File: src/rtl/seq_timing_gen.sv
// Sequence counter and timing generator for the basic-computer control unit.
// Decodes SC into one-hot T and the latched opcode into one-hot D, with run/halt and overrun.
module seq_timing_gen #(
  parameter int SCW = 4,
  parameter int OPW = 3,
  parameter logic [(2**OPW)*SCW-1:0] LAST_T = 32'h06544555
) (
  input  logic                clk,
  input  logic                rst,
  input  logic                start,
  input  logic                halt_req,
  input  logic                ext_clr,
  input  logic                op_load,
  input  logic [OPW-1:0]      opcode,
  output logic [(2**SCW)-1:0] T,
  output logic [(2**OPW)-1:0] D,
  output logic [SCW-1:0]      sc,
  output logic                clr_o,
  output logic                inc_o,
  output logic                running,
  output logic                ovf
);

  localparam int NT = 2**SCW;
  localparam int ND = 2**OPW;

  typedef enum logic {S_HALTED = 1'b0, S_RUN = 1'b1} state_t;

  state_t         r_state;
  logic [SCW-1:0] r_sc;
  logic [OPW-1:0] r_op;
  logic           r_op_valid;
  logic           r_ovf;

  logic [SCW-1:0] w_last;
  logic           w_auto;
  logic           w_run;
  logic           w_clr;
  logic           w_inc;
  logic [NT-1:0]  w_T;
  logic [ND-1:0]  w_D;

  // A zero table entry means the opcode relies on ext_clr to end its instruction.
  assign w_last = LAST_T[r_op*SCW +: SCW];
  assign w_auto = r_op_valid && (w_last != '0) && (r_sc == w_last);
  assign w_run  = (r_state == S_RUN);
  assign w_clr  = w_run && (ext_clr || w_auto);
  assign w_inc  = w_run && !w_clr;

  always_comb begin
    w_T = '0;
    if (w_run) w_T[r_sc] = 1'b1;
  end

  always_comb begin
    w_D = '0;
    w_D[r_op] = 1'b1;
  end

  always_ff @(posedge clk) begin
    if (rst) begin
      r_state    <= S_HALTED;
      r_sc       <= '0;
      r_op       <= '0;
      r_op_valid <= 1'b0;
      r_ovf      <= 1'b0;
    end else begin
      case (r_state)
        S_HALTED: begin
          if (start) r_state <= S_RUN;
        end
        S_RUN: begin
          if (halt_req) begin
            r_state    <= S_HALTED;
            r_sc       <= '0;
            r_op_valid <= 1'b0;
          end else if (w_clr) begin
            // An op_load coinciding with the clear belongs to no instruction and is dropped.
            r_sc       <= '0;
            r_op_valid <= 1'b0;
          end else begin
            r_sc <= r_sc + SCW'(1);
            if (r_sc == {SCW{1'b1}}) r_ovf <= 1'b1;
            if (op_load) begin
              r_op       <= opcode;
              r_op_valid <= 1'b1;
            end
          end
        end
        default: r_state <= S_HALTED;
      endcase
    end
  end

  assign T       = w_T;
  assign D       = w_D;
  assign sc      = r_sc;
  assign clr_o   = w_clr;
  assign inc_o   = w_inc;
  assign running = w_run;
  assign ovf     = r_ovf;

endmodule

File: config.mk
export PLATFORM = asap7
export DESIGN_NAME = seq_timing_gen
export DESIGN_NICKNAME = d
export VERILOG_FILES = /design/src/rtl/seq_timing_gen.sv
export SDC_FILE = /design/constraint.sdc
export NUM_CORES = 1
export LEC_CHECK = 0
export BUFFER_PORTS_ARGS = -buffer_cell BUFx2_ASAP7_75t_R
export CAP_MARGIN = 30
export CORE_ASPECT_RATIO = 1.2
export CORE_UTILIZATION = 36
export CORNER = BC
export CTS_BUF_LIST = BUFx4_ASAP7_75t_R BUFx8_ASAP7_75t_R
export CTS_CLUSTER_DIAMETER = 30
export DETAILED_ROUTE_END_ITERATION = 8
export GPL_ROUTABILITY_DRIVEN = 0
export HOLD_SLACK_MARGIN = 5.0
export PLACE_DENSITY = 0.69
export REMOVE_ABC_BUFFERS = 1
export SLEW_MARGIN = 20
export SYNTH_ARGS = -nofsm -noshare
export SYNTH_HDL_FRONTEND = slang
export SYNTH_SLANG_ARGS = --single-unit
export TNS_END_PERCENT = 5
File: constraint.sdc
# times in ps, capacitances in fF
create_clock -name clk -period 220 [get_ports clk]
set_input_delay 11 -clock clk [delete_from_list [all_inputs] [get_ports clk]]
set_output_delay 11 -clock clk [all_outputs]
set_load 1 [all_outputs]
==> reports/summary.json, run 1 <==
{
  "power_and_ir_drop": {
    "ir_drop_v": 0.00585,
    "p_sw_uw": 49.7,
    "power.internal_uw": 157,
    "leakagePower_nw": 11.3,
    "power_frac_seq_pct": 47.6,
    "report.power.total_uw": 206,
    "pwr-share-clk_pct": 34.1,
    "switching_share_pct": 24.1,
    "power.combinational.fraction_pct": 18.3,
    "power.density_cell_area_mw_per_mm2": 11700
  },
  "synth": {
    "yosysSeqAreaShare_pct": 29.4,
    "postSynthCellCount": 117,
    "synthDistinctLibCells": 24,
    "synth_seq_cells": 13,
    "synthesis.area_per_instance_um2": 0.110,
    "synth_warnings": 1,
    "synth_area_um2": 12.9
  },
  "worst_hold_path": {
    "hold_path_end": "running$_SDFF_PP0_",
    "min_path_cells": 3,
    "worst_hold_path_type": "in2reg",
    "hold_start": "halt_req"
  },
  "die": {
    "initial_core_util_pct": 38.4,
    "design.die.area_um2": 63.8,
    "fp-row-count": 23,
    "die-width_um": 7.46,
    "pin_count": 41,
    "core_region_area_um2": 33.5,
    "floorplan.die.height_um": 8.55
  },
  "sta": {
    "min_period_ps": 209,
    "finalWorstSetupSlack_ps": 11.5,
    "tightest_slew_ps": 56.4,
    "final-hold-violation-count": 0,
    "setup_viol_count_final": 0,
    "finalCritPeriodShare_pct": 94.8,
    "final.setup_skew_ps": 1.33,
    "rsz_0062_raised_after_global_routing": "false",
    "finalSetupTns_ps": 0,
    "fmaxAchievable_mhz": 4800,
    "timing.max_slew.rel_slack_pct": 82.4,
    "finalMaxSlewViolations": 0
  },
  "detailed_routing": {
    "route.top_layer_used": "M5",
    "route.m3.wl_um": 145,
    "num_vias": 1126,
    "post_route_drc": 0,
    "dr_wl_m4_um": 30,
    "wl_m2_um": 109,
    "average_wire_per_standard_cell_um": 1.38,
    "drt-initial-drc-count": 17,
    "route.antenna.remaining_nets": 0,
    "firstDrtPassIters": 2,
    "routed_wirelength_um": 286,
    "post_drt_via_cell_ratio": 5.41
  },
  "grt": {
    "grt_first_pass_wirelength_um": 490,
    "grt_max_degree": 13,
    "first_global_vias": 1099,
    "overall_global_routing_resource_usage_pct": 5.61,
    "global_route.overflow_total": 0
  },
  "clock_network": {
    "ctsLongestPathBuffers": 2,
    "cts_resized": 0,
    "clkLatencyLatePin_ps": 36,
    "tritoncts": "built",
    "cts_num_sinks": 13,
    "cts.reportedPaths.clkPinSlew_ps": 12,
    "holdBufCountCts": 6,
    "cts.root.buffer_cell": "BUFx4",
    "cts_setup_buffers": 0,
    "numCtsBuffers": 3,
    "htree_num_levels": 1
  },
  "critical_path": {
    "rrSetupSlack_ps": 46,
    "critPathMaxFanout": 11,
    "critical_path_arrival_ps": 198,
    "type_of_the_worst_setup_path": "reg2out",
    "critical_path.reg2reg.endpoint": "ovf$_SDFFE_PP0P_",
    "worst_setup_path_start_kind": "flip-flop",
    "end_kind": "primary output",
    "regToRegStartpoint": "sc[1]$_SDFFE_PP0P_",
    "ff_to_ff_path_depth": 6,
    "crit_required_ps": 209
  },
  "outcome": {
    "status": "completed"
  },
  "placed_design": {
    "buffer_ports.inserted": 40,
    "hpwl_um": 239,
    "dp_worst_setup_slack_ps": 43.1
  },
  "cells_and_area": {
    "share_of_final_layout_standard_cells_stronger_than_drive_strength_1_pct": 42.0,
    "area_growth_syn_to_layout_pct": 36.5,
    "insertedDiodeCount": 0,
    "finalNetCount": 172,
    "fillers": 200,
    "final_util_pct": 52.4
  },
  "run": {
    "drv.max_cap_violation_count": 0
  }
}
## metrics by stage
stage,cells,cell area [µm²],hold slack (ps)
floorplan,110,12.3,5.80
global placement,198,16.7,28.0
detailed placement,198,16.7,28.3
CTS,208,17.6,5.72
global route,208,17.6,6.45
finish,208,17.6,6.01
## placed cells by master (no fill, tap or decap)
master / n
AND2x2: 4
AND3x1: 22
AND4x1: 2
AND5x1: 1
AO21x1: 4
AOI21x1: 1
BUFx2: 46
BUFx3: 2
BUFx4: 4
DFFHQNx1: 13
INVx1: 18
INVx3: 1
NAND2x1: 7
NOR2x1: 5
NOR2x2: 1
OA211x2: 5
OA21x2: 3
OAI21x1: 2
OAI22x1: 2
OR2x2: 1
OR3x1: 12
OR4x1: 2
OR5x1: 1
XNOR2x1: 2
XOR2x2: 1
## registers in the layout (all words and copies together) (netlist names)
name	flops
running	1
r_op	3
w_last	3
ovf	1
r_op_valid	1
sc	4
## worst max-delay path by stage
stage / start / to / slack [ps] / depth (start not counted)
floorplan: sc[2]$_SDFFE_PP0P_ / r_op[0]$_SDFFE_PP0P_ / 40 / 5
global placement: sc[1]$_SDFFE_PP0P_ / r_op[2]$_SDFFE_PP0P_ / 47 / 5
detailed placement: sc[1]$_SDFFE_PP0P_ / r_op[2]$_SDFFE_PP0P_ / 43 / 5
CTS: sc[1]$_SDFFE_PP0P_ / clr_o / 11 / 5
global route: sc[1]$_SDFFE_PP0P_ / clr_o / 7 / 5
finish: sc[1]$_SDFFE_PP0P_ / clr_o / 11 / 5
## power groups by stage
| stage | combinational [mW] | sequential, mW | clock, mW |
|---|---|---|---|
| detailed placement | 0.0361 | 0.101 | 0 |
| CTS | 0.0381 | 0.0982 | 0.0714 |
| floorplan | 0.0227 | 0.101 | 0 |
| global route | 0.0400 | 0.0985 | 0.0730 |
| finish | 0.0377 | 0.0983 | 0.0704 |
| global placement | 0.0359 | 0.101 | 0 |
## routing by layer
metal / up-vias / track usage, %
M7: - / 0
M6: 0 / 0
M5: 0 / 0.951
M2: 574 / 11.6
M1: 484 / -
M3: 60 / 11.8
M4: 8 / 2.78
## cell families after synthesis
logic type,count (synthesis),synth area share [%]
AND/OR/NAND/NOR,58,40.8
buffers and inverters,26,11.2
AO/OA/AOI/OAI,17,14.6
flip-flops,13,29.4
XOR/XNOR,3,3.96
## critical path, cell delays in order (launching register included)
cell and delay, ps:
DFFHQNx1 52, XNOR2x1 22, AND3x1 19, OA21x2 29
OA21x2 23, BUFx2 14
## synthesized netlist by cell type, drive strengths merged
cell type / count / share of area [%]
AND3: 22 / 15
INV: 19 / 6.7
DFFHQN: 13 / 29
OR3: 12 / 8.2
BUF: 7 / 4.5
NAND2: 7 / 4.8
NOR2: 6 / 4.5
OA211: 5 / 4.5
AND2: 4 / 2.7
AO21: 4 / 2.7
OA21: 3 / 2.4
AND4: 2 / 1.6
OAI21: 2 / 1.8
OAI22: 2 / 2.3
OR4: 2 / 1.6
XNOR2: 2 / 2.7
AND5: 1 / 0.91
AOI21: 1 / 0.91
OR2: 1 / 0.68
OR5: 1 / 0.91
XOR2: 1 / 1.2
## final cells by class
cell class                      count  area (µm²)  area share [%]
Sequential cell                    13        3.79            21.6
Tap cell                           46        1.34            7.63
Clock buffer                        4       0.408            2.32
Inverter                           19       0.860            4.90
Multi-Input combinational cell     78        7.64            43.5
Timing Repair Buffer               48        3.53            20.1
No activity file was read; power rests on OpenSTA's default activity.
==> run 2: changes to the inputs <==
--- a/config.mk
+++ b/config.mk
@@ -15,7 +15,7 @@
 export DETAILED_ROUTE_END_ITERATION = 8
 export GPL_ROUTABILITY_DRIVEN = 0
 export HOLD_SLACK_MARGIN = 5.0
-export PLACE_DENSITY = 0.69
+export PLACE_DENSITY_LB_ADDON = 0.15
 export REMOVE_ABC_BUFFERS = 1
 export SLEW_MARGIN = 20
 export SYNTH_ARGS = -nofsm -noshare
==> run 2 against run 1 <==
Compared with the run above: register-to-register slack about the same; power decreased by 2.4%; clock skew increased by 0.47 ps; sequential share of layout area decreased by 0.12 points; largest cell class unchanged; highest routed layer unchanged; clock power decreased by 8.2%; sequential power about the same; largest power group unchanged; via count increased by 1.7%; final area increased by 0.58%.
==> reports/summary.json, run 2 (synthesized netlist as in run 1, its figures left out) <==
{
  "outcome": {
    "status": {"value": "completed", "change": "unchanged"}
  },
  "sta": {
    "setup_viol_count_final": {"value": 0, "change": "unchanged"},
    "final-hold-violation-count": {"value": 0, "change": "unchanged"},
    "fmaxAchievable": {"value": 4780, "unit": "MHz", "change": "was 4800 MHz"},
    "finalMaxSlewViolations": {"value": 0, "change": "unchanged"},
    "final.setup_skew": {"value": 1.81, "unit": "ps", "change": "was 1.33 ps"},
    "tightest_slew": {"value": 56.9, "unit": "ps", "change": "was 56.4 ps"},
    "min_period": {"value": 209, "unit": "ps", "change": "about the same"},
    "finalCritPeriodShare": {"value": 95.2, "unit": "%", "change": "was 94.8%"},
    "finalSetupTns": {"value": 0, "unit": "ps", "change": "unchanged"},
    "timing.max_slew.rel_slack": {"value": 82.2, "unit": "%", "change": "was 82.4%"},
    "rsz_0062_raised_after_global_routing": {"value": "false", "change": "unchanged"}
  },
  "clock_network": {
    "numCtsBuffers": {"value": 3, "change": "unchanged"},
    "ctsLongestPathBuffers": {"value": 2, "change": "unchanged"},
    "cts_num_sinks": {"value": 13, "change": "unchanged"},
    "cts.reportedPaths.clkPinSlew": {"value": 13, "unit": "ps", "change": "was 12 ps"},
    "cts.root.buffer_cell": {"value": "BUFx4", "change": "unchanged"},
    "cts_resized": {"value": 0, "change": "unchanged"},
    "htree_num_levels": {"value": 1, "change": "unchanged"},
    "cts_setup_buffers": {"value": 0, "change": "unchanged"},
    "tritoncts": {"value": "built", "change": "unchanged"},
    "clkLatencyLatePin": {"value": 37, "unit": "ps", "change": "was 36 ps"},
    "holdBufCountCts": {"value": 8, "change": "was 6"}
  },
  "critical_path": {
    "regToRegStartpoint": {"value": "sc[1]$_SDFFE_PP0P_", "change": "unchanged"},
    "critical_path_arrival": {"value": 198, "unit": "ps", "change": "about the same"},
    "critPathMaxFanout": {"value": 11, "change": "unchanged"},
    "type_of_the_worst_setup_path": {"value": "reg2out", "change": "unchanged"},
    "crit_required": {"value": 209, "unit": "ps", "change": "about the same"},
    "critPathLaunch": {"value": "sc[1]$_SDFFE_PP0P_", "change": "unchanged"},
    "end_kind": {"value": "primary output", "change": "unchanged"},
    "ff_to_ff_path_depth": {"value": 6, "change": "unchanged"},
    "worst_setup_path_start_kind": {"value": "flip-flop", "change": "unchanged"}
  },
  "detailed_routing": {
    "routed_wirelength": {"value": 283, "unit": "µm", "change": "was 286 µm"},
    "firstDrtPassIters": {"value": 2, "change": "unchanged"},
    "average_wire_per_standard_cell": {"value": 1.35, "unit": "µm", "change": "was 1.38 µm"},
    "route.antenna.remaining_nets": {"value": 0, "change": "unchanged"},
    "post_drt_via_cell_ratio": {"value": 5.45, "change": "was 5.41"},
    "drt-initial-drc-count": {"value": 16, "change": "was 17"},
    "post_route_drc": {"value": 0, "change": "unchanged"},
    "num_vias": {"value": 1145, "change": "was 1126"}
  },
  "die": {
    "pin_count": {"value": 41, "change": "unchanged"},
    "floorplan.die.height": {"value": 8.55, "unit": "µm", "change": "unchanged"},
    "initial_core_util": {"value": 38.4, "unit": "%", "change": "unchanged"},
    "die-width": {"value": 7.46, "unit": "µm", "change": "unchanged"},
    "design.die.area": {"value": 63.8, "unit": "µm²", "change": "unchanged"},
    "fp-row-count": {"value": 23, "change": "unchanged"},
    "core_region_area": {"value": 33.5, "unit": "µm²", "change": "unchanged"}
  },
  "grt": {
    "grt_first_pass_wirelength": {"value": 454, "unit": "µm", "change": "was 490 µm"},
    "grt_max_degree": {"value": 13, "change": "unchanged"},
    "first_global_vias": {"value": 1071, "change": "was 1099"},
    "global_route.overflow_total": {"value": 0, "change": "unchanged"},
    "overall_global_routing_resource_usage": {"value": 5.40, "unit": "%", "change": "was 5.61%"}
  },
  "cells_and_area": {
    "share_of_final_layout_standard_cells_stronger_than_drive_strength_1": {"value": 42.7, "unit": "%", "change": "was 42.0%"},
    "layout_common_cells": {"value": "48 x BUFx2, 22 x AND3x1, 18 x INVx1", "change": "was 46 x BUFx2, 22 x AND3x1, 18 x INVx1"},
    "finalNetCount": {"value": 174, "change": "was 172"},
    "final_util": {"value": 52.7, "unit": "%", "change": "was 52.4%"},
    "most_common_library_cell_in_the_layout_ignoring_fill_and_taps": {"value": "BUFx2", "change": "unchanged"},
    "area_growth_syn_to_layout": {"value": 37.3, "unit": "%", "change": "was 36.5%"},
    "insertedDiodeCount": {"value": 0, "change": "unchanged"},
    "fillers": {"value": 194, "change": "was 200"},
    "largest_register_ffs": {"value": 4, "change": "unchanged"}
  },
  "run": {
    "drv.max_cap_violation_count": {"value": 0, "change": "unchanged"}
  },
  "power_and_ir_drop": {
    "leakagePower": {"value": 11.3, "unit": "nW", "change": "about the same"},
    "power.density_cell_area": {"value": 11400, "unit": "mW/mm²", "change": "was 11700 mW/mm²"},
    "ir_drop": {"value": 0.00528, "unit": "V", "change": "was 0.00585 V"}
  },
  "placed_design": {
    "buffer_ports.inserted": {"value": 40, "change": "unchanged"},
    "hpwl": {"value": 241, "unit": "µm", "change": "was 239 µm"}
  },
  "worst_hold_path": {
    "hold_start": {"value": "opcode[1]", "change": "was halt_req"},
    "worst_hold_path_type": {"value": "in2reg", "change": "unchanged"},
    "min_path_cells": {"value": 3, "change": "unchanged"}
  }
}
run 2: path summary, 6_finish.rpt:
path	end	slack, ps
worst max-delay path	clr_o	11
worst min-delay path	w_last[2]$_SDFF_PN1_	5
worst max register to register	ovf$_SDFFE_PP0P_	46
worst min register to register	ovf$_SDFFE_PP0P_	48
run 2: report_power, final:
part / total [mW] / internal (mW) / switching (mW)
Sequential: 0.0982 / 0.0934 / 0.00475
Combinational: 0.0386 / 0.0207 / 0.0179
Clock: 0.0646 / 0.0340 / 0.0305
run 2: critical path, stage by stage (launching register included):
cell	delay, ps
DFFHQNx1	52
XNOR2x1	22
AND3x1	19
OA21x2	29
OA21x2	23
BUFx2	14
run 2: area by class of cell:
| type | instances | area (µm²) | area share (%) |
|---|---|---|---|
| Tap cell | 46 | 1.34 | 7.59 |
| Multi-Input combinational cell | 78 | 7.64 | 43.2 |
| Inverter | 19 | 0.860 | 4.87 |
| Timing Repair Buffer | 50 | 3.67 | 20.8 |
| Sequential cell | 13 | 3.79 | 21.5 |
| Clock inverter | 1 | 0.0583 | 0.330 |
| Clock buffer | 3 | 0.306 | 1.73 |
run 2: per-stage QoR:
step           worst slack (ps)  hold WS (ps)  std cells  power [mW]  area (µm²)
2_1_floorplan              39.8          5.80        110       0.123        12.3
3_3_place_gp               46.2          28.0        198       0.137        16.7
3_5_place_dp               43.0          28.2        198       0.137        16.7
4_1_cts                    9.97          5.14        210       0.202        17.7
5_1_grt                    6.26          5.52        210       0.206        17.7
6_report                   10.6          5.07        210       0.201        17.7
run 2: routing by layer:
layer | part of all wire, % | GRT usage [%] | routed length [µm] | vias up
M4 | 6.7 | 1.64 | 19 | 17
M2 | 36 | 10.2 | 103 | 588
M5 | 6.4 | 3.93 | 18 | 0
M6 | 0 | 0 | 0 | 0
M7 | 0 | 0 | 0 | -
M3 | 50 | 10.7 | 141 | 53
M1 | - | - | - | 487
==> run 3: changes to the inputs <==
--- a/config.mk
+++ b/config.mk
@@ -8,7 +8,7 @@
 export BUFFER_PORTS_ARGS = -buffer_cell BUFx2_ASAP7_75t_R
 export CAP_MARGIN = 30
 export CORE_ASPECT_RATIO = 1.2
-export CORE_UTILIZATION = 36
+export CORE_UTILIZATION = 51
 export CORNER = BC
 export CTS_BUF_LIST = BUFx4_ASAP7_75t_R BUFx8_ASAP7_75t_R
 export CTS_CLUSTER_DIAMETER = 30
@@ -16,6 +16,7 @@
 export GPL_ROUTABILITY_DRIVEN = 0
 export HOLD_SLACK_MARGIN = 5.0
 export PLACE_DENSITY_LB_ADDON = 0.15
+export RECOVER_POWER = 100
 export REMOVE_ABC_BUFFERS = 1
 export SLEW_MARGIN = 20
 export SYNTH_ARGS = -nofsm -noshare
==> run 3 against run 2 <==
Compared with the run above: final area shrank 1.6%; first-iteration DRC count shrank 56%; combinational power fell by 2%; setup slack better by 1.8 ps; die area down 23%; register-to-register slack got worse by 6 ps; largest cell class unchanged; non-clock buffer count down 1; largest power group unchanged.
==> reports/summary.json, run 3 (synthesized netlist as in run 1, its figures left out) <==
{
  "sta": {
    "fmaxAchievable": {"value": 4820, "unit": "MHz", "change": "was 4780 MHz"},
    "final-hold-violation-count": {"value": 0, "change": "unchanged"},
    "rsz_0062_raised_after_global_routing": {"value": "false", "change": "unchanged"},
    "finalSetupTns": {"value": 0, "unit": "ps", "change": "unchanged"},
    "min_period": {"value": 208, "unit": "ps", "change": "was 209 ps"},
    "setup_viol_count_final": {"value": 0, "change": "unchanged"},
    "final.setup_skew": {"value": 1.48, "unit": "ps", "change": "was 1.81 ps"},
    "finalMaxSlewViolations": {"value": 0, "change": "unchanged"},
    "tightest_slew": {"value": 57.8, "unit": "ps", "change": "was 56.9 ps"},
    "timing.max_slew.rel_slack": {"value": 81.9, "unit": "%", "change": "was 82.2%"},
    "finalCritPeriodShare": {"value": 94.4, "unit": "%", "change": "was 95.2%"}
  },
  "critical_path": {
    "cpLargestDelayFamily": {"value": "flip-flops", "change": "was compound AO/OA/AOI/OAI gates"},
    "critical_path_arrival": {"value": 197, "unit": "ps", "change": "was 198 ps"},
    "cp.buffers_inverters": {"value": 1, "change": "unchanged"},
    "worst_setup_path_start_kind": {"value": "flip-flop", "change": "unchanged"},
    "crit_chain": {"value": "XNOR2x1, AND3x1, OA21x2, OA21x2, BUFx2", "change": "unchanged"},
    "end_kind": {"value": "primary output", "change": "unchanged"},
    "critical-path-slowest-cell": {"value": "DFFHQNx1", "change": "unchanged"},
    "crit_required": {"value": 209, "unit": "ps", "change": "about the same"},
    "critPathMaxFanout": {"value": 11, "change": "unchanged"},
    "crit_top_cell": {"value": "OA21x2", "change": "unchanged"},
    "critical_path.max_stage_delay": {"value": 52, "unit": "ps", "change": "about the same"},
    "type_of_the_worst_setup_path": {"value": "reg2out", "change": "unchanged"}
  },
  "detailed_routing": {
    "wl_m2": {"value": 93, "unit": "µm", "change": "was 103 µm"},
    "firstDrtPassIters": {"value": 2, "change": "unchanged"},
    "dr_wl_m4": {"value": 35, "unit": "µm", "change": "was 19 µm"},
    "post_route_drc": {"value": 0, "change": "unchanged"},
    "routed_wirelength": {"value": 289, "unit": "µm", "change": "was 283 µm"},
    "route.antenna.remaining_nets": {"value": 0, "change": "unchanged"},
    "num_vias": {"value": 1148, "change": "was 1145"},
    "post_drt_via_cell_ratio": {"value": 5.66, "change": "was 5.45"},
    "route.m3.wl": {"value": 150, "unit": "µm", "change": "was 141 µm"},
    "drt-initial-drc-count": {"value": 7, "change": "was 16"},
    "average_wire_per_standard_cell": {"value": 1.42, "unit": "µm", "change": "was 1.35 µm"}
  },
  "clock_network": {
    "tritoncts": {"value": "built", "change": "unchanged"},
    "htree_num_levels": {"value": 1, "change": "unchanged"},
    "ctsLongestPathBuffers": {"value": 2, "change": "unchanged"},
    "cts.root.buffer_cell": {"value": "BUFx4", "change": "unchanged"},
    "cts_resized": {"value": 0, "change": "unchanged"},
    "cts_num_sinks": {"value": 13, "change": "unchanged"},
    "cts_setup_buffers": {"value": 0, "change": "unchanged"},
    "clkLatencyLatePin": {"value": 36, "unit": "ps", "change": "was 37 ps"},
    "numCtsBuffers": {"value": 3, "change": "unchanged"},
    "cts.reportedPaths.clkPinSlew": {"value": 13, "unit": "ps", "change": "about the same"}
  },
  "power_and_ir_drop": {
    "ir_drop": {"value": 0.00454, "unit": "V", "change": "was 0.00528 V"},
    "power.internal": {"value": 157, "unit": "µW", "change": "was 148 µW"},
    "power.density_cell_area": {"value": 11900, "unit": "mW/mm²", "change": "was 11400 mW/mm²"},
    "leakagePower": {"value": 11.3, "unit": "nW", "change": "about the same"},
    "pwr-share-clk": {"value": 34.5, "unit": "%", "change": "was 32.1%"},
    "switching_share": {"value": 24.6, "unit": "%", "change": "was 26.4%"},
    "power.combinational.fraction": {"value": 18.2, "unit": "%", "change": "was 19.2%"},
    "power_frac_seq": {"value": 47.3, "unit": "%", "change": "was 48.7%"},
    "p_sw": {"value": 51.0, "unit": "µW", "change": "was 53.2 µW"}
  },
  "run": {
    "drv.max_cap_violation_count": {"value": 0, "change": "unchanged"}
  },
  "cells_and_area": {
    "insertedDiodeCount": {"value": 0, "change": "unchanged"},
    "largest_register_ffs": {"value": 4, "change": "unchanged"},
    "finalNetCount": {"value": 173, "change": "was 174"},
    "final_util": {"value": 71.0, "unit": "%", "change": "was 52.7%"},
    "most_common_library_cell_in_the_layout_ignoring_fill_and_taps": {"value": "BUFx2", "change": "unchanged"},
    "area_growth_syn_to_layout": {"value": 35.1, "unit": "%", "change": "was 37.3%"},
    "layout_common_cells": {"value": "48 x BUFx2, 22 x AND3x1, 18 x INVx1", "change": "unchanged"},
    "share_of_final_layout_standard_cells_stronger_than_drive_strength_1": {"value": 41.7, "unit": "%", "change": "was 42.7%"}
  },
  "placed_design": {
    "hpwl": {"value": 236, "unit": "µm", "change": "was 241 µm"},
    "buffer_ports.inserted": {"value": 40, "change": "unchanged"}
  },
  "grt": {
    "grt_max_degree": {"value": 13, "change": "unchanged"},
    "global_route.overflow_total": {"value": 0, "change": "unchanged"},
    "grt_first_pass_wirelength": {"value": 465, "unit": "µm", "change": "was 454 µm"},
    "overall_global_routing_resource_usage": {"value": 7.34, "unit": "%", "change": "was 5.40%"},
    "first_global_vias": {"value": 1065, "change": "was 1071"}
  },
  "die": {
    "initial_core_util": {"value": 52.6, "unit": "%", "change": "was 38.4%"},
    "design.die.area": {"value": 49.4, "unit": "µm²", "change": "was 63.8 µm²"},
    "pin_count": {"value": 41, "change": "unchanged"},
    "floorplan.die.height": {"value": 7.50, "unit": "µm", "change": "was 8.55 µm"},
    "fp-row-count": {"value": 20, "change": "was 23"},
    "core_region_area": {"value": 24.5, "unit": "µm²", "change": "was 33.5 µm²"},
    "die-width": {"value": 6.59, "unit": "µm", "change": "was 7.46 µm"}
  },
  "worst_hold_path": {
    "worst_hold_path_type": {"value": "in2reg", "change": "unchanged"}
  },
  "outcome": {
    "status": {"value": "completed", "change": "unchanged"}
  }
}
## run 3: power by group through the flow
stage / Sequential [mW] / Clock [mW] / Combinational, mW
final: 0.0983 / 0.0716 / 0.0379
after global routing: 0.0985 / 0.0745 / 0.0396
after CTS: 0.0982 / 0.0715 / 0.0381
after detailed placement: 0.101 / 0 / 0.0361
after global placement: 0.101 / 0 / 0.0358
after floorplan: 0.101 / 0 / 0.0227
## run 3: worst register-to-register path, stage delays in order, from the launching register on
cell	delay, ps
DFFHQNx1	52
XNOR2x1	23
AND3x1	19
OA21x2	28
NOR2x1	27
OA211x2	30
## run 3: timing repair
item / CTS / global route
hold endpoints to repair: 5 / 0
endpoints found under the setup margin: 0 / 0
hold buffers: 7 / 0
## run 3: final timing paths
| check | cells after the start | slack, ps | endpoint | from |
|---|---|---|---|---|
| max | 5 | 12 | clr_o | sc[1]$_SDFFE_PP0P_ |
| min | 3 | 6 | running$_SDFF_PP0_ | halt_req |
| max reg2reg | 5 | 40 | r_op[2]$_SDFFE_PP0P_ | sc[1]$_SDFFE_PP0P_ |
| min reg2reg | 2 | 48 | ovf$_SDFFE_PP0P_ | ovf$_SDFFE_PP0P_ |
## run 3: cell type report
| cell class | instances | area, µm² |
|---|---|---|
| Clock buffer | 4 | 0.408 |
| Fill cell | 156 | 7.10 |
| Inverter | 19 | 0.860 |
| Multi-Input combinational cell | 78 | 7.58 |
| Sequential cell | 13 | 3.79 |
| Tap cell | 40 | 1.17 |
| Timing Repair Buffer | 49 | 3.59 |
## run 3: stage by stage
step	std cells	hold slack (ps)	area [µm²]	setup slack (ps)	total power, mW
after CTS	203	5.59	17.5	10.6	0.208
after global placement	192	27.7	16.5	47.0	0.137
after global routing	203	5.91	17.4	6.78	0.213
final	203	5.96	17.4	12.4	0.208
after floorplan	110	5.80	12.3	39.8	0.123
after detailed placement	192	27.9	16.5	43.9	0.137
## run 3: metal layers
metal	up-vias	share of wire (%)	track usage (%)
M1	485	-	-
M2	576	32	12.5
M3	72	52	16.2
M4	15	12	3.49
M5	0	3.5	3.38
M6	0	0	0
M7	-	0	0
